===== config.mk =====
export PLATFORM = ihp-sg13g2
export DESIGN_NAME = nibble_adder_seq
export DESIGN_NICKNAME = d
export VERILOG_FILES = /design/src/rtl/adder_seq_defs.sv /design/src/rtl/nibble_add_cin.sv /design/src/rtl/nibble_adder_seq.sv
export SDC_FILE = /design/constraint.sdc
export NUM_CORES = 1
export LEC_CHECK = 0
export BUFFER_PORTS_ARGS = -buffer_cell sg13g2_buf_2
export CAP_MARGIN = 25
export CORE_ASPECT_RATIO = 0.7
export CORE_MARGIN = 20
export CORE_UTILIZATION = 50
export DETAILED_ROUTE_END_ITERATION = 16
export PLACE_DENSITY_LB_ADDON = 0.12
export SLEW_MARGIN = 0
export SYNTH_ARGS = -nofsm -noshare
export SYNTH_HDL_FRONTEND = slang
export SYNTH_HIERARCHICAL = 1
export SYNTH_SLANG_ARGS = --single-unit
export TNS_END_PERCENT = 30

===== constraint.sdc =====
create_clock -name clk -period 1.5 [get_ports clk]
set_input_delay 0.075 -clock clk [delete_from_list [all_inputs] [get_ports clk]]
set_output_delay 0.075 -clock clk [all_outputs]
set_load 0.01 [all_outputs]

===== src/rtl/adder_seq_defs.sv =====
// adder_seq_defs: shared state encodings and constants for the nibble add/sub sequencer
package adder_seq_defs;
  typedef enum logic [1:0] {
    ST_IDLE = 2'd0,
    ST_RUN  = 2'd1,
    ST_DONE = 2'd2
  } state_t;
  localparam logic OP_ADD = 1'b0;
  localparam logic OP_SUB = 1'b1;
  localparam int NIB_W = 4;
endpackage


===== src/rtl/nibble_add_cin.sv =====
// nibble_add_cin: combinational 4-bit adder slice with carry in and carry out
module nibble_add_cin
  import adder_seq_defs::*;
(
  input  logic [NIB_W-1:0] a,
  input  logic [NIB_W-1:0] b,
  input  logic             cin,
  output logic [NIB_W-1:0] sum,
  output logic             cout
);
  assign {cout, sum} = (NIB_W + 1)'(a) + (NIB_W + 1)'(b) + (NIB_W + 1)'(cin);
endmodule


===== src/rtl/nibble_adder_seq.sv =====
// nibble_adder_seq: WIDTH-bit add/subtract computed one nibble per clock through a shared 4-bit slice
module nibble_adder_seq
  import adder_seq_defs::*;
#(
  parameter int WIDTH = 16
) (
  input  logic             clk,
  input  logic             rst,
  input  logic             start,
  input  logic             op_sub,
  input  logic [WIDTH-1:0] a_in,
  input  logic [WIDTH-1:0] b_in,
  output logic             busy,
  output logic             done,
  output logic [WIDTH-1:0] result,
  output logic             cout,
  output logic             overflow
);
  localparam int NIB = WIDTH / NIB_W;
  localparam int CW = NIB > 1 ? $clog2(NIB) : 1;
  localparam int IW = $clog2(WIDTH);
  localparam logic [CW-1:0] LAST = CW'(NIB - 1);
  if (WIDTH % NIB_W != 0 || WIDTH < NIB_W) begin : g_bad_width
    $error("nibble_adder_seq: WIDTH must be a positive multiple of 4");
  end
  state_t state;
  logic [WIDTH-1:0] a_r, b_r, sum_r, sum_nx;
  logic [CW-1:0] cnt;
  logic [IW-1:0] idx;
  logic carry, s_co;
  logic [NIB_W-1:0] s;
  assign idx = IW'(NIB_W * int'(cnt));
  nibble_add_cin u_add (
    .a   (a_r[idx +: NIB_W]),
    .b   (b_r[idx +: NIB_W]),
    .cin (carry),
    .sum (s),
    .cout(s_co)
  );
  // working sum with the nibble being computed this cycle merged in
  always_comb begin
    sum_nx = sum_r;
    sum_nx[idx +: NIB_W] = s;
  end
  // sequencer: latch operands, step through nibbles, publish the result on entry to DONE
  always_ff @(posedge clk) begin
    if (rst) begin
      state    <= ST_IDLE;
      busy     <= 1'b0;
      done     <= 1'b0;
      result   <= '0;
      cout     <= 1'b0;
      overflow <= 1'b0;
      cnt      <= '0;
      carry    <= 1'b0;
      a_r      <= '0;
      b_r      <= '0;
      sum_r    <= '0;
    end else begin
      done <= 1'b0;
      case (state)
        ST_IDLE, ST_DONE: begin
          if (start) begin
            state <= ST_RUN;
            busy  <= 1'b1;
            a_r   <= a_in;
            b_r   <= op_sub == OP_SUB ? ~b_in : b_in;
            carry <= op_sub;
            cnt   <= '0;
          end else begin
            state <= ST_IDLE;
          end
        end
        ST_RUN: begin
          sum_r <= sum_nx;
          carry <= s_co;
          cnt   <= cnt + 1'b1;
          if (cnt == LAST) begin
            state    <= ST_DONE;
            busy     <= 1'b0;
            done     <= 1'b1;
            result   <= sum_nx;
            cout     <= s_co;
            overflow <= (a_r[WIDTH-1] == b_r[WIDTH-1]) && (sum_nx[WIDTH-1] != a_r[WIDTH-1]);
          end
        end
        default: state <= ST_IDLE;
      endcase
    end
  end
endmodule


===== ihp-sg13g2_excerpts/config.mk =====
# From ihp-sg13g2/config.mk (excerpt)
# A value set with ?= is a default, which the design's own settings replace.
export DONT_USE_CELLS += \
sg13g2_lgcp_1 \
sg13g2_sighold \
sg13g2_slgcp_1 \
sg13g2_dfrbp_2
export MIN_ROUTING_LAYER    ?= Metal2
export MAX_ROUTING_LAYER    ?= Metal5

===== ihp-sg13g2_excerpts/tech.lef =====
# From ihp-sg13g2/lef/sg13g2_tech.lef (excerpt)
LAYER Metal2
  TYPE ROUTING ;
  DIRECTION VERTICAL ;
  PITCH 0.48 ;
  WIDTH 0.20 ;
END Metal2
LAYER Metal3
  TYPE ROUTING ;
  DIRECTION HORIZONTAL ;
  PITCH 0.42 ;
  WIDTH 0.20 ;
END Metal3
LAYER Metal4
  TYPE ROUTING ;
  DIRECTION VERTICAL ;
  PITCH 0.48 ;
  WIDTH 0.20 ;
END Metal4
LAYER Metal5
  TYPE ROUTING ;
  DIRECTION HORIZONTAL ;
  PITCH 0.42 ;
  WIDTH 0.20 ;
END Metal5
# From ihp-sg13g2/lef/sg13g2_stdcell.lef (excerpt)
SITE CoreSite
  CLASS CORE ;
  SIZE 0.48 BY 3.78 ;
END CoreSite

===== ihp-sg13g2_excerpts/setRC.tcl =====
# From ihp-sg13g2/setRC.tcl (excerpt)
# kohm/um and pF/um, for estimates until the routed wires are extracted.
set_layer_rc -layer Metal2 -resistance 2.53519E-03 -capacitance 1.69121E-04
set_layer_rc -layer Metal3 -resistance 1.54329E-03 -capacitance 1.82832E-04
set_layer_rc -layer Metal4 -resistance 6.31424E-04 -capacitance 1.66454E-04
set_layer_rc -layer Metal5 -resistance 6.84051E-04 -capacitance 8.57431E-05
set_wire_rc -signal -resistance 2.07259E-03 -capacitance 1.73072E-04
set_wire_rc -clock -resistance 2.48603E-03 -capacitance 1.44812E-04

===== ihp-sg13g2_excerpts/cells.lib =====
/* An excerpt, not the whole library; the values are those that the flow read. It holds, for a
   selection of cell families, the type with the most total area after synthesis of the first run.
   It also covers part of the worst setup path after layout of the first run. Some of that path's
   arcs have their delay table, with only the index points near the path's slews and loads. Where
   several tables fit an arc's edges, the slowest sets its delay; tables that set no delay on this
   path are left out. Everything else is left out. */
/* ihp-sg13g2/lib/sg13g2_stdcell_typ_1p20V_25C.lib */
library (sg13g2_stdcell_typ_1p20V_25C) {
  delay_model : table_lookup;
  capacitive_load_unit (1,pf);
  leakage_power_unit : "1pW";
  time_unit : "1ns";
  voltage_unit : "1V";
  input_threshold_pct_fall : 50;
  input_threshold_pct_rise : 50;
  nom_temperature : 25;
  nom_voltage : 1.2;
  output_threshold_pct_fall : 50;
  output_threshold_pct_rise : 50;
  slew_lower_threshold_pct_fall : 20;
  slew_lower_threshold_pct_rise : 20;
  slew_upper_threshold_pct_fall : 80;
  slew_upper_threshold_pct_rise : 80;
  operating_conditions (sg13g2_stdcell_typ_1p20V_25C) {
    process : 1;
    temperature : 25;
    voltage : 1.2;
  }
  lu_table_template (TIMING_DELAY_7x7ds1) {
    variable_1 : input_net_transition;
    variable_2 : total_output_net_capacitance;
  }
  cell (sg13g2_a21oi_1) {
    area : 9.072;
    cell_leakage_power : 114.477;
    pin (Y) {
      direction : "output";
      function : "!((A1*A2)+B1)";
    }
    pin (A1) {
      direction : "input";
      capacitance : 0.00301392;
      rise_capacitance : 0.00298592;
      fall_capacitance : 0.00304192;
    }
    pin (A2) {
      direction : "input";
      capacitance : 0.00304949;
      rise_capacitance : 0.00309582;
      fall_capacitance : 0.00300316;
    }
    pin (B1) {
      direction : "input";
      capacitance : 0.00287829;
      rise_capacitance : 0.0029488;
      fall_capacitance : 0.00280779;
    }
  }
  cell (sg13g2_a22oi_1) {
    area : 10.8486;
    pin (Y) {
      direction : "output";
      function : "!((A1*A2)+(B1*B2))";
      timing () {
        related_pin : "A2";
        timing_sense : negative_unate;
        timing_type : combinational;
        when : "(A1 * B1)";
        cell_rise (TIMING_DELAY_7x7ds1) {
          index_1 ("0.0186, 0.0966, 0.174");
          index_2 ("0.001, 0.0234, 0.039");
          values ( \
            "0.0613914, 0.19217, 0.281642", \
            "0.0914372, 0.225951, 0.315976", \
            "0.110246, 0.254308, 0.345001" \
          );
        }
      }
    }
    pin (A1) {
      direction : "input";
      capacitance : 0.00310361;
      rise_capacitance : 0.00308057;
      fall_capacitance : 0.00312665;
    }
    pin (A2) {
      direction : "input";
      capacitance : 0.00309569;
      rise_capacitance : 0.00314706;
      fall_capacitance : 0.00304433;
    }
    pin (B1) {
      direction : "input";
      capacitance : 0.00303787;
      rise_capacitance : 0.00317505;
      fall_capacitance : 0.0029007;
    }
    pin (B2) {
      direction : "input";
      capacitance : 0.00301539;
      rise_capacitance : 0.00307879;
      fall_capacitance : 0.002952;
    }
  }
  cell (sg13g2_buf_8) {
    area : 23.5872;
    pin (X) {
      direction : "output";
      function : "A";
      timing () {
        related_pin : "A";
        timing_sense : positive_unate;
        timing_type : combinational;
        cell_rise (TIMING_DELAY_7x7ds1) {
          index_1 ("0.0186, 0.0966");
          index_2 ("0.001, 0.1872");
          values ( \
            "0.0558704, 0.128711", \
            "0.0936785, 0.167695" \
          );
        }
      }
    }
    pin (A) {
      direction : "input";
      capacitance : 0.00856578;
      rise_capacitance : 0.00870885;
      fall_capacitance : 0.00842272;
    }
  }
  cell (sg13g2_dfrbpq_1) {
    area : 48.9888;
    cell_leakage_power : 510.516;
    pin (Q) {
      direction : "output";
      function : "IQ";
    }
    pin (CLK) {
      direction : "input";
      capacitance : 0.00276968;
      rise_capacitance : 0.00296935;
      fall_capacitance : 0.00253673;
    }
    pin (D) {
      direction : "input";
      capacitance : 0.00141962;
      rise_capacitance : 0.00140953;
      fall_capacitance : 0.00142972;
    }
    pin (RESET_B) {
      direction : "input";
      capacitance : 0.00508666;
      rise_capacitance : 0.00509659;
      fall_capacitance : 0.00507838;
    }
    ff (IQ,IQN) {
      clear : "RESET_B'";
      clocked_on : "CLK";
      next_state : "D";
    }
  }
  cell (sg13g2_dfrbpq_2) {
    area : 50.8032;
    pin (Q) {
      direction : "output";
      function : "IQ";
      timing () {
        related_pin : "CLK";
        timing_sense : non_unate;
        timing_type : rising_edge;
        cell_rise (TIMING_DELAY_7x7ds1) {
          index_1 ("0.0186, 0.0966");
          index_2 ("0.001, 0.0468");
          values ( \
            "0.167479, 0.239245", \
            "0.205028, 0.276785" \
          );
        }
      }
    }
    pin (CLK) {
      direction : "input";
      capacitance : 0.00277906;
      rise_capacitance : 0.00297907;
      fall_capacitance : 0.00254571;
    }
    pin (D) {
      direction : "input";
      capacitance : 0.00142328;
      rise_capacitance : 0.00141333;
      fall_capacitance : 0.00143324;
    }
    pin (RESET_B) {
      direction : "input";
      capacitance : 0.00513072;
      rise_capacitance : 0.00514108;
      fall_capacitance : 0.00512209;
    }
    ff (IQ,IQN) {
      clear : "RESET_B'";
      clocked_on : "CLK";
      next_state : "D";
    }
  }
  cell (sg13g2_inv_1) {
    area : 5.4432;
    pin (Y) {
      direction : "output";
      function : "!(A)";
      timing () {
        related_pin : "A";
        timing_sense : negative_unate;
        timing_type : combinational;
        cell_fall (TIMING_DELAY_7x7ds1) {
          index_1 ("0.0186, 0.0966");
          index_2 ("0.001, 0.0234, 0.039");
          values ( \
            "0.0198838, 0.0721482, 0.106608", \
            "0.0396842, 0.11785, 0.155482" \
          );
        }
      }
    }
    pin (A) {
      direction : "input";
      capacitance : 0.00286745;
      rise_capacitance : 0.0029192;
      fall_capacitance : 0.00281571;
    }
  }
  cell (sg13g2_mux4_1) {
    area : 38.1024;
    cell_leakage_power : 464.975;
    pin (X) {
      direction : "output";
      function : "(A0*(!S0*!S1))+(A1*(S0*!S1))+(A2*(!S0*S1))+(A3*(S0*S1))";
      timing () {
        related_pin : "S0";
        timing_sense : negative_unate;
        timing_type : combinational;
        when : "(A2 * !A3 * S1)";
        cell_fall (TIMING_DELAY_7x7ds1) {
          index_1 ("0.0186, 0.0966");
          index_2 ("0.0234, 0.039, 0.0648");
          values ( \
            "0.275779, 0.316005, 0.376246", \
            "0.315231, 0.355565, 0.416041" \
          );
        }
      }
    }
    pin (A0) {
      direction : "input";
      capacitance : 0.0027824;
      rise_capacitance : 0.00282588;
      fall_capacitance : 0.00273892;
    }
    pin (A1) {
      direction : "input";
      capacitance : 0.00275974;
      rise_capacitance : 0.00280055;
      fall_capacitance : 0.00271894;
    }
    pin (A2) {
      direction : "input";
      capacitance : 0.00278105;
      rise_capacitance : 0.0028228;
      fall_capacitance : 0.0027393;
    }
    pin (A3) {
      direction : "input";
      capacitance : 0.00284281;
      rise_capacitance : 0.00288339;
      fall_capacitance : 0.00280222;
    }
    pin (S0) {
      direction : "input";
      capacitance : 0.00824878;
      rise_capacitance : 0.00983066;
      fall_capacitance : 0.0066669;
    }
    pin (S1) {
      direction : "input";
      capacitance : 0.00501805;
      rise_capacitance : 0.0050733;
      fall_capacitance : 0.0049628;
    }
  }
  cell (sg13g2_nand2_1) {
    area : 7.2576;
    cell_leakage_power : 81.2456;
    pin (Y) {
      direction : "output";
      function : "!(A*B)";
    }
    pin (A) {
      direction : "input";
      capacitance : 0.00288593;
      rise_capacitance : 0.00292764;
      fall_capacitance : 0.00284422;
    }
    pin (B) {
      direction : "input";
      capacitance : 0.00297812;
      rise_capacitance : 0.00309603;
      fall_capacitance : 0.0028602;
    }
  }
  cell (sg13g2_nand3_1) {
    area : 9.072;
    pin (Y) {
      direction : "output";
      function : "!(A*B*C)";
      timing () {
        related_pin : "B";
        timing_sense : negative_unate;
        timing_type : combinational;
        cell_rise (TIMING_DELAY_7x7ds1) {
          index_1 ("0.0186, 0.0966, 0.174");
          index_2 ("0.001, 0.0234");
          values ( \
            "0.0295372, 0.0930953", \
            "0.057047, 0.136423", \
            "0.0721303, 0.171405" \
          );
        }
      }
    }
    pin (A) {
      direction : "input";
      capacitance : 0.00287977;
      rise_capacitance : 0.00291574;
      fall_capacitance : 0.0028438;
    }
    pin (B) {
      direction : "input";
      capacitance : 0.00300949;
      rise_capacitance : 0.00311491;
      fall_capacitance : 0.00290407;
    }
    pin (C) {
      direction : "input";
      capacitance : 0.00297917;
      rise_capacitance : 0.00310025;
      fall_capacitance : 0.00285809;
    }
  }
  cell (sg13g2_nor2_1) {
    area : 7.2576;
    cell_leakage_power : 82.9235;
    pin (Y) {
      direction : "output";
      function : "!(A+B)";
    }
    pin (A) {
      direction : "input";
      capacitance : 0.00304068;
      rise_capacitance : 0.00301218;
      fall_capacitance : 0.00306918;
    }
    pin (B) {
      direction : "input";
      capacitance : 0.00291906;
      rise_capacitance : 0.00299277;
      fall_capacitance : 0.00284534;
    }
  }
  cell (sg13g2_xnor2_1) {
    area : 14.5152;
    pin (Y) {
      direction : "output";
      function : "!(A^B)";
      timing () {
        related_pin : "B";
        timing_sense : non_unate;
        timing_type : combinational;
        cell_fall (TIMING_DELAY_7x7ds1) {
          index_1 ("0.0186, 0.0966, 0.174");
          index_2 ("0.001, 0.0234");
          values ( \
            "0.0417193, 0.137047", \
            "0.0675306, 0.173567", \
            "0.0833229, 0.204682" \
          );
        }
      }
    }
    pin (A) {
      direction : "input";
      capacitance : 0.00562179;
      rise_capacitance : 0.00565498;
      fall_capacitance : 0.0055886;
    }
    pin (B) {
      direction : "input";
      capacitance : 0.00508831;
      rise_capacitance : 0.00510961;
      fall_capacitance : 0.00506701;
    }
  }
}

# == After elaboration in Yosys (flattened, before gate mapping) ==
# Index checks and enable logic that the tools add are counted.
# totals
regBits,73
latchBits,0
ram_bits,0
mem_bits_ro,0
in_bits,36
out_inout_bits,20
word_cells,50
mem_count,0
# classes
n_addsub,4
mul,0
div_mod_pow,0
magnitude_cmp,0
n_eq_ne,7
n_shift,4
mux,13
bitwise,2
reduce_logical,9
# ops
cell,count
variable part select 16 x 5 -> 4 bit,2
bitwise mux 16 bit,1
two-way mux 16 bit,1
NOT 16 bit,1
variable shift 4 x 6 -> 16 bit (first input constant),1
variable part select 4 x 6 -> 16 bit,1
one-hot mux 2 bit (2 select lines),2
negation 4 -> 6 bit,1
AND reduction 2 bit,3
adder 4 x 4 -> 5 bit,1
adder 5 x 1 -> 5 bit,1
two-way mux 1 bit,5
== test 2 bit (second input constant),2
two-way mux 2 bit,2
inequality test 2 bit (second input constant),2
one-hot mux 1 bit (2 select lines),2
OR reduction 2 bit,2
AND reduction 3 bit,1
adder 2 x 1 -> 2 bit (second input constant),1
== test 2 x 1 -> 1 bit (second input constant),1
logical NOT 2 bit,1
nonzero test 2 bit,1
== test 1 bit,1
logical AND 1 bit,1
2 further kinds,2

# == Logic depth before layout (Yosys ltp) ==
# Gate-level depths: netlist of the first run.
# depth
ltp_word,7
mapped_depth,9
depth_no_buf,7

# == Cells and area by module ==
# The synthesis of the first run kept the hierarchy.
# modules_own_cells
module,n_inst,cells_each,area_each_um2,seq_area_each_um2
nibble_adder_seq,1,320,5876.8,3380.2
nibble_add_cin,1,21,243.1,0.0

# == Least setup slack after synthesis of the first run ==
# No wires, ideal clock.
# synth_path
path_kind,reg-to-reg
startpoint,register cnt[0]
endpoint,register overflow
t_arrival_ns,1.437
slack_ns,-0.058
stages_incl_launch_ff,10
n_path_buf,2
period_less_slack_ns,1.558
path_cell_list,dfrbpq_1 > buf_2 > buf_2 > mux4_1 > nor2_2 > nor3_2 > o21ai_1 > xnor2_1 > or4_1 > nand3_1
# synth_via
elab_chain_len,7
# synth_lines
element,line,rtl
start: declaration,nibble_adder_seq.sv:28,logic [CW-1:0] cnt;
start signal: assignment,nibble_adder_seq.sv:77,cnt <= cnt + 1'b1;
"variable part select 16 x 5 -> 4 bit, on equally long branches","nibble_adder_seq.sv:34, nibble_adder_seq.sv:35",
adder 4 x 4 -> 5 bit *,nibble_add_cin.sv:11,"assign {cout, sum} = (NIB_W + 1)'(a) + (NIB_W + 1)'(b) + (NIB_W + 1)'(cin);"
adder 5 x 1 -> 5 bit *,nibble_add_cin.sv:11,
via s[3],nibble_adder_seq.sv:31,logic [NIB_W-1:0] s;
variable part select 4 x 6 -> 16 bit *,nibble_adder_seq.sv:43,sum_nx[idx +: NIB_W] = s;
bitwise mux 16 bit *,nibble_adder_seq.sv:43,
inequality test 1 bit *,nibble_adder_seq.sv:84,overflow <= (a_r[WIDTH-1] == b_r[WIDTH-1]) && (sum_nx[WIDTH-1] != a_r[WIDTH-1]);
logical AND 1 bit *,nibble_adder_seq.sv:84,
end signal: assignment,nibble_adder_seq.sv:84,
end: declaration,nibble_adder_seq.sv:17,output logic overflow
# The timed path passes the listed nets; every way through them passes the cells marked *.
# A chain may end at the register's enable or synchronous reset.

# == Worst setup path after layout of the first run ==
# Same ends and word-level chain as after synthesis.

# == Cells and area after synthesis of the first run, for the excerpt's cell types ==
# synth_cells_by_type
lib_cell,count,total_area_um2
dfrbpq_1,69,3380.2
nand2_1,60,435.5
a21oi_1,35,317.5
mux4_1,8,304.8
nor2_1,38,275.8
xnor2_1,6,87.1
buf_8,1,23.6
a22oi_1,2,21.7
inv_1,3,16.3
nand3_1,1,9.1
types not in the excerpt (21),118,1248.3
total,341,6119.9

# == Cell delays on the worst setup path of the routed design of the first run ==
# Loads are pin plus wire capacitance. Wire resistance can move a delay away from a plain table lookup.
# layout_launch
path_kind,reg-to-reg
launch_clock_arrival_ns,0.3363
# layout_path_arcs
lib_cell,pins,edges,wire_delay_in_ns,input_slew_ns,fanout,load_pF,cell_delay_ns,t_out_ns
dfrbpq_2,CLK->Q,rise->rise,0.0000,0.0337,1,0.0109,0.1903,0.5265
buf_8,A->X,rise->rise,0.0001,0.0363,7,0.0729,0.0923,0.6189
mux4_1,S0->X,rise->fall,0.0008,0.0483,4,0.0247,0.2939,0.9136
a22oi_1,A2->Y,fall->rise,0.0002,0.1018,1,0.0038,0.1096,1.0235
inv_1,A->Y,rise->fall,0.0000,0.0775,1,0.0041,0.0447,1.0682
o21ai_1,A1->Y,fall->rise,0.0000,0.0294,2,0.0114,0.1439,1.2121
xnor2_1,B->Y,rise->fall,0.0001,0.1436,2,0.0072,0.1090,1.3213
buf_1,A->X,fall->fall,0.0000,0.0647,1,0.0047,0.0812,1.4026
or4_1,A->X,fall->fall,0.0000,0.0256,1,0.0055,0.2062,1.6088
nand3_1,B->Y,fall->rise,0.0001,0.0489,1,0.0016,0.0422,1.6510
# layout_capture
t_arrival_ns,1.6510
required_time_ns,1.7212
slack_ns,0.0702

==> flow_summary.toml, run 1 <==
[critical_path]
r2r_slack_ps = 70
path_class = "reg -> reg"
start_kind = "flip-flop"
r2r_end = "overflow"
ff2ff_path_depth = 9
critPathCaptureType = "flip-flop"
critical_path.max_fanout = 7
timing.rr.start = "cnt[0]"
critPathRequiredTime_ps = 1720
crit_arrival_ps = 1650

[logic_synthesis]
yosysTopAreaCell = "dfrbpq_1"
ys_seq_area_share_pct = 55.2
ys_warn_count = 4
synthTopCellsByArea = "dfrbpq_1 (55%), nand2_1 (7.1%), a21oi_1 (5.2%)"
synthCells = 341
synthMostInstantiatedCell = "dfrbpq_1"
synth_area_sq_um = 6120
ys.flop_type = "dfrbpq_1"
synth_cell_types = 31
postSynthAreaPerCell_sq_um = 17.9
synth_top_area_share_pct = 55.2
synth_seq_cells = 69
synthTopCellsByCount = "dfrbpq_1 (69), nand2_1 (60), nor2_1 (38)"

[grt]
gr-total-overflow = 0
track_usage_pct = 7.23
grt_antenna_before_repair = 0
grt_start_max_net_pins = 17
grt_pass1_vias = 2988
grt_pass1_wl_mm = 18.5

[cells_and_area]
syn2layout_area_growth_pct = 33.4
nFillCells = 541
fin_nets = 561
final_util_pct = 71.1
antennaDiodeCount = 0
drive_gt1_share_pct = 16.9

[drt]
dr.first_iter.drc_count = 110
route.detailed.drc = 0
firstDrtPassIters = 4
finalWirelength_mm = 11.4
num_vias = 2711
ant_nets = 0
routed_via_density = 5.08
wire_per_inst_microns = 21.3

[placed_design]
io_buffers = 55
place.gp.congestion = 0.505
dp_hpwl_mm = 8.58

[power_and_ir_drop]
pwr-share-comb_pct = 9.3
p_leak_nw = 256
p_int_mw = 3.62
clkPwrFrac_pct = 30.8
switching_share_pct = 17.4
p_switching_mw = 0.764
power_density_nw_per_um2 = 537
p_seq_share_pct = 59.9
ir_worst_vdd_v = 0.00615

[min_path]
min_to = "b_r[3]"
hp-class = "in -> reg"
holdPathStages = 4
holdCritStartpoint = "b_in[3]"

[floorplanning]
tap_cells = 0
initial_utilization_pct = 53.3
die_y_microns = 133
core_area_sq_um = 11500
row_count = 23
dieArea_sq_um = 22800
io_pins = 56
die_w_microns = 172

[timing]
drv_fanout = 1
hold_ws_ps = 0.313
worstMarginPinSlew_ps = 267
setup_viol = 0
slew_headroom_pct = 89.4
drv_slew = 0
fin_crit_sh_pct = 95.3
finalHoldViolations = 0
fmax_mhz = 699
fin_worst_skew_ps = 2.01
fin_crit_ps = 1430

[run]
cap_violations = 0

[clock_tree]
cts_num_sinks = 69
clock_path_buffers = 2
tritoncts = "done"
root_buffer = "buf_4"
clkTransAtPathRegs_ps = 30
cts.htree.levels = 4
cts_made_buffers = 17
clock_latency_ps = 340

[run_status]
status = "finished with violations"
violations = "max-fanout violations"
-- critical path, cell delays in order (launching register included) --
cell,delay [ps]
dfrbpq_2,190
buf_8,90
mux4_1,290
a22oi_1,110
inv_1,40
o21ai_1,140
xnor2_1,110
buf_1,80
or4_1,210
nand3_1,40
-- cells in the final DEF, fill, tap and decap left out, types with 3 or more instances in the layout --
cell | Yosys | final
xor2_1 | 18 | 18
a21oi_1 | 35 | 35
inv_1 | 3 | 14
nand2_1 | 60 | 59
buf_1 | 16 | 27
mux4_1 | 8 | 8
dlygate4sd3_1 | 0 | 32
nand2b_1 | 13 | 13
a21o_1 | 13 | 13
buf_2 | 6 | 60
nor3_2 | 4 | 4
nor2_1 | 38 | 38
o21ai_1 | 3 | 3
nor3_1 | 18 | 18
and2_1 | 14 | 14
xnor2_1 | 6 | 6
dfrbpq_1 | 69 | 68
tiehi | 1 | 69
buf_8 | 1 | 17
-- cells by family after synthesis --
| logic type | share of synthesized area (%) |
|---|---|
| multiplexers | 4.98 |
| buffers and inverters | 3.44 |
| flip-flops | 55.2 |
| AO/OA/AOI/OAI | 8.92 |
| other | 0.119 |
| AND/OR/NAND/NOR | 21.6 |
| XOR/XNOR | 5.69 |
-- power groups by stage --
| stage | clock network [mW] | registers [mW] | logic (mW) |
|---|---|---|---|
| detailed placement | 0 | 2.65 | 0.347 |
| finish | 1.35 | 2.62 | 0.407 |
| global placement | 0 | 2.65 | 0.337 |
| CTS | 1.37 | 2.62 | 0.399 |
| global route | 1.45 | 2.63 | 0.452 |
| floorplan | 0 | 2.63 | 0.250 |
-- cell type report --
type	instances	area, sq um	share of cell area, %
flip-flops and latches	69	3380	41.4
multi-input cells	245	2530	30.9
repair buffers	120	1290	15.8
tie cells	69	501	6.13
clock buffers	17	392	4.80
clock inverters	11	59.9	0.733
inverters	3	16.3	0.200
-- state kept, by name, indices dropped and copies added, names as in the netlist --
register  cells
carry         1
cnt           2
a_r          16
cout          1
busy          1
result       16
sum_r        12
b_r          16
state         2
done          1
overflow      1
-- how the worst max path moves through the flow --
stage,startpoint,end,depth (start not counted)
4_1_cts,cnt[0],sum_r[7],8
5_1_grt,cnt[0],overflow,9
3_5_place_dp,cnt[0],sum_r[7],8
2_1_floorplan,cnt[0],overflow,9
6_report,cnt[0],overflow,9
3_3_place_gp,cnt[0],overflow,8
-- per-stage QoR --
stage	cells	worst slack (ps)	power, mW	setup TNS [ps]	instance area, sq um
5_1_grt	534	-4.12	4.53	-4.12	8160
3_3_place_gp	472	120	2.99	0	7160
3_5_place_dp	472	43.0	3.00	0	7160
2_1_floorplan	409	3.64	2.88	0	6620
6_report	534	70.2	4.38	0	8160
4_1_cts	532	29.4	4.39	0	8140
-- what timing repair did --
item / CTS / global route
endpoints found under the setup margin: 0 / 5
setup buffers: 0 / 2
hold buffers: 32 / 0
resized for setup: 0 / 5
hold endpoints to repair: 30 / 0
-- routing by layer --
metal / track usage (%) / share of wire (%) / routed length, microns
Metal2: 16.5 / 52 / 5860
Metal3: 12.8 / 47 / 5380
Metal4: 0 / 0.99 / 112
Metal5: 0 / 0 / 0
Note: power is estimated with default switching activity, not from simulation.
==> inputs of run 2 (changes only) <==
==> constraint.sdc (replaced) <==
create_clock -name clk -period 1.6 [get_ports clk]
set_input_delay 0.08 -clock clk [delete_from_list [all_inputs] [get_ports clk]]
set_output_delay 0.08 -clock clk [all_outputs]
set_load 0.01 [all_outputs]
==> flow_summary.toml, run 2 (synthesis results as in run 1) <==
[run_status]
status = "finished with violations"
violations = "max-fanout violations"

[cells_and_area]
mostFrequentLayoutCell = "tiehi"
antennaDiodeCount = 0
regArea_sq_um = 3380
fin_nets = 558
reg_top3 = "a_r: 16 flops, b_r: 16 flops, result: 16 flops"
final_cell_mix = "tiehi (69), dfrbpq_1 (68), nand2_1 (60)"
syn2layout_area_growth_pct = 32.7
nFillCells = 540
multi_input_area_sq_um = 2520
drive_gt1_share_pct = 16.4

[grt]
grt_antenna_before_repair = 0
gr-total-overflow = 0
grt_start_max_net_pins = 17
grt_pass1_wl_mm = 18.1
grt_pass1_vias = 2902
track_usage_pct = 7.14

[timing]
rsz0062_at_grt = "no"
fin_worst_skew_ps = 9.24
finalHoldViolations = 0
drv_slew = 0
fin_crit_sh_pct = 95.7
worstMarginPinSlew_ps = 338
setup_viol = 0
fmax_mhz = 653
slew_headroom_pct = 86.5
fin_setup_tns_ps = 0
fin_crit_ps = 1530
drv_fanout = 1
hold_ws_ps = 1.48

[critical_path]
path_class = "reg -> reg"
start_kind = "flip-flop"
cpPeakStageDelay_ps = 340
cp_slowest_cell = "mux4_1"
path_buf_inv = 1
critPathRequiredTime_ps = 1810
path_cells = "mux4_1 > nor2_2 > nor3_2 > o21ai_1 > xnor2_1 > buf_1 > nand2_1 > a21oi_1"
crit_arrival_ps = 1740
critPathCaptureType = "flip-flop"
critical_path.max_fanout = 7
path_delay_family = "multiplexers"

[floorplanning]
dieArea_sq_um = 22800
io_pins = 56
die_w_microns = 172
tap_cells = 0
core_area_sq_um = 11500
row_count = 23
die_y_microns = 133
initial_utilization_pct = 53.3

[clock_tree]
root_buffer = "buf_4"
tritoncts = "done"
cts_setup_buffers = 0
clkTransAtPathRegs_ps = 30
clock_path_buffers = 2
cts_num_sinks = 69
clock_latency_ps = 340
cts.htree.levels = 4
cts_made_buffers = 17

[power_and_ir_drop]
power_density_nw_per_um2 = 505
p_leak_nw = 260
total_power_mw = 4.10
ir_worst_vdd_v = 0.00807

[placed_design]
place.gp.congestion = 0.506
dp_hpwl_mm = 8.78
io_buffers = 55

[drt]
ant_nets = 0
firstDrtPassIters = 4
dr.first_iter.drc_count = 125
routed_via_density = 5.11
wire_per_inst_microns = 21.7
route.detailed.drc = 0
finalWirelength_mm = 11.5
num_vias = 2711

[min_path]
hp-class = "in -> reg"

[run]
cap_violations = 0
run 2: changes by cell type in the layout (fill, tap and decap cells not counted):
| cell | delta |
|---|---|
| buf_1 | -1 |
| buf_2 | -1 |
| buf_8 | -1 |
| nand2_1 | +1 |
| nand2_2 | -1 |
run 2: report_power, final:
part / total (mW) / internal (mW) / switching [mW]
registers: 2.47 / 2.43 / 0.0384
clock network: 1.26 / 0.774 / 0.490
logic: 0.372 / 0.185 / 0.186
run 2: worst paths after layout:
path | start | endpoint | slack [ps] | depth (start not counted)
max | cnt[0] | sum_r[11] | 70 | 8
min | b_in[5] | b_r[5] | 1 | 4
max reg2reg | cnt[0] | sum_r[11] | 70 | 8
min reg2reg | result[12] | result[12] | 290 | 2
run 2: area by class of cell:
type                            instances  area share, %
Tie cell                               69           6.17
Timing Repair Buffer                  117           15.4
Clock buffer                           17           4.83
Inverter                                3          0.201
Sequential cell                        69           41.7
Clock inverter                         11          0.737
Multi-Input combinational cell        245           31.1
run 2: stage by stage:
| stage | util, % | area, sq um | worst slack, ps | cells |
|---|---|---|---|---|
| after global routing | 70.8 | 8120 | 3.00 | 531 |
| after floorplan | - | 6610 | 42.1 | 409 |
| final | 70.8 | 8120 | 68.7 | 531 |
| after CTS | 70.8 | 8120 | 94.2 | 531 |
| after detailed placement | 62.2 | 7140 | -11.3 | 471 |
| after global placement | 62.2 | 7140 | 83.0 | 471 |
run 2: tightest hold or removal path: cells and delay by family:
| kind | cells | cell delay, ps |
|---|---|---|
| and+or+nand+nor | 2 | 100 |
| xor gates and xnor gates | 1 | 70 |
| buffers and inverters | 1 | 60 |
run 2: timing repair:
item / 4_1_cts / 5_1_grt
hold buffers: 32 / 0
endpoints found under the setup margin: 3 / 0
gates resized for setup: 1 / 0
hold endpoints to repair: 33 / 0
run 2: metal layers:
metal   wire [microns]  GRT usage (%)  vias up  share of wire [%]
Metal4             216         0.0990        0                1.9
Metal2            5840           16.4     1181                 51
Metal5               0              0        -                  0
Metal3            5460           12.4       42                 47
Metal1               -              -     1488                  -
==> inputs of run 3 (changes only) <==
--- a/config.mk
+++ b/config.mk
@@ -10,6 +10,7 @@
 export CORE_ASPECT_RATIO = 0.7
 export CORE_MARGIN = 20
 export CORE_UTILIZATION = 50
+export CTS_BUF_LIST = sg13g2_buf_16
 export DETAILED_ROUTE_END_ITERATION = 16
 export PLACE_DENSITY_LB_ADDON = 0.12
 export SLEW_MARGIN = 0
==> flow_summary.toml, run 3 (synthesis results as in run 1) <==
[min_path]
hp-class = "in -> reg"

[cells_and_area]
final_cell_count_no_fill = 499
drive_gt1_share_pct = 17.4
reg_top3 = "a_r: 16 flops, b_r: 16 flops, result: 16 flops"
multi_input_area_sq_um = 2520
syn2layout_area_growth_pct = 30.3
final_cell_mix = "tiehi (69), dfrbpq_1 (68), nand2_1 (60)"
mostFrequentLayoutCell = "tiehi"
final_area_sq_um = 7980
nFillCells = 543
fin_nets = 526
regArea_sq_um = 3380
antennaDiodeCount = 0

[floorplanning]
dieArea_sq_um = 22800
die_y_microns = 133
initial_utilization_pct = 53.3
core_area_sq_um = 11500
io_pins = 56
tap_cells = 0
row_count = 23
die_w_microns = 172

[drt]
wl_metal2_mm = 5.73
metal3_length_mm = 5.48
finalWirelength_mm = 11.4
routed_via_density = 5.19
route.detailed.drc = 0
ant_nets = 0
wire_per_inst_microns = 22.8
dr.first_iter.drc_count = 104
dr_wl_metal4_microns = 145
num_vias = 2589
firstDrtPassIters = 4

[clock_tree]
clock_latency_ps = 210
ctsResizeCount = 1
cts.htree.levels = 4
cts_num_sinks = 69
ctsHoldBuffers = 0
cts_made_buffers = 17
tritoncts = "done"
clkTransAtPathRegs_ps = 20
cts_setup_buffers = 0
clock_path_buffers = 2
root_buffer = "buf_16"

[critical_path]
critPathRequiredTime_ps = 1680
path_cells = "mux4_1 > a22oi_1 > inv_1 > o21ai_1 > xnor2_1 > buf_1 > nand2_1 > a21oi_1"
path_class = "reg -> reg"
crit_arrival_ps = 1640
start_kind = "flip-flop"
critical_path.max_fanout = 7
cp_slowest_cell = "mux4_1"
critPathCaptureType = "flip-flop"
path_delay_family = "compound AO/OA/AOI/OAI gates"
path_buf_inv = 2
cpPeakStageDelay_ps = 350

[timing]
rsz0062_at_grt = "no"
worstMarginPinSlew_ps = 327
fmax_mhz = 641
drv_fanout = 1
setup_viol = 0
fin_crit_sh_pct = 97.6
finalHoldViolations = 0
fin_worst_skew_ps = 6.88
drv_slew = 0
fin_crit_ps = 1560
hold_ws_ps = 40.7
slew_headroom_pct = 86.9

[power_and_ir_drop]
p_leak_nw = 269
total_power_mw = 4.95
power_density_nw_per_um2 = 621
ir_worst_vdd_v = 0.00565

[run]
cap_violations = 0

[grt]
grt_pass1_wl_mm = 18.0
grt_antenna_before_repair = 0
grt_pass1_vias = 2835
grt_start_max_net_pins = 17
gr-total-overflow = 0
track_usage_pct = 7.11

[placed_design]
placed_cells = 471
place.gp.congestion = 0.506
dp_hpwl_mm = 8.78
io_buffers = 55
placed_cell_area_sq_um = 7140

[run_status]
violations = "max-fanout violations"
status = "finished with violations"
-- run 3: changes by cell type in the layout (fill, tap and decap cells not counted), sizes merged --
cell	change
dlygate4sd3	-32
-- run 3: report_power, final --
group | switching (mW) | total [mW] | internal, mW
clock network | 0.603 | 2.15 | 1.55
registers | 0.0389 | 2.47 | 2.43
logic | 0.183 | 0.326 | 0.142
total | 0.825 | 4.95 | 4.13
-- run 3: stage by stage --
stage               util (%)  TNS, ps  setup WS, ps
floorplan                  -        0          42.1
global placement        62.2        0          83.0
detailed placement      62.2    -28.3         -11.3
CTS                     69.5        0          92.2
global route            69.5        0          1.29
finish                  69.5        0          39.0
-- run 3: layout make-up --
type,count,share of cell area (%)
clock buffer,17,9.67
clock inverter,11,0.751
inverter,3,0.205
multi-input combinational,245,31.6
sequential,69,42.4
tie,69,6.28
timing repair buffer,85,9.08
-- run 3: final timing paths --
check	startpoint	cells after the start	slack, ps	to
worst min register to register	result[12]	2	290	result[12]
worst max register to register	cnt[0]	8	40	sum_r[11]
worst min-delay path	a_in[7]	3	40	a_r[7]
worst max-delay path	cnt[0]	8	40	sum_r[11]
-- run 3: routing by layer --
layer / GRT usage, % / part of all wire, %
Metal2: 15.9 / 50
Metal3: 12.7 / 48
Metal4: 0.218 / 1.3
Metal5: 0 / 0
-- run 3: worst reg2reg max path, stage delays in order, from the launching register on --
cell      delay (ps)
dfrbpq_2         290
mux4_1           350
a22oi_1          130
inv_1             60
o21ai_1          170
xnor2_1          170
buf_1            140
nand2_1           60
a21oi_1           70
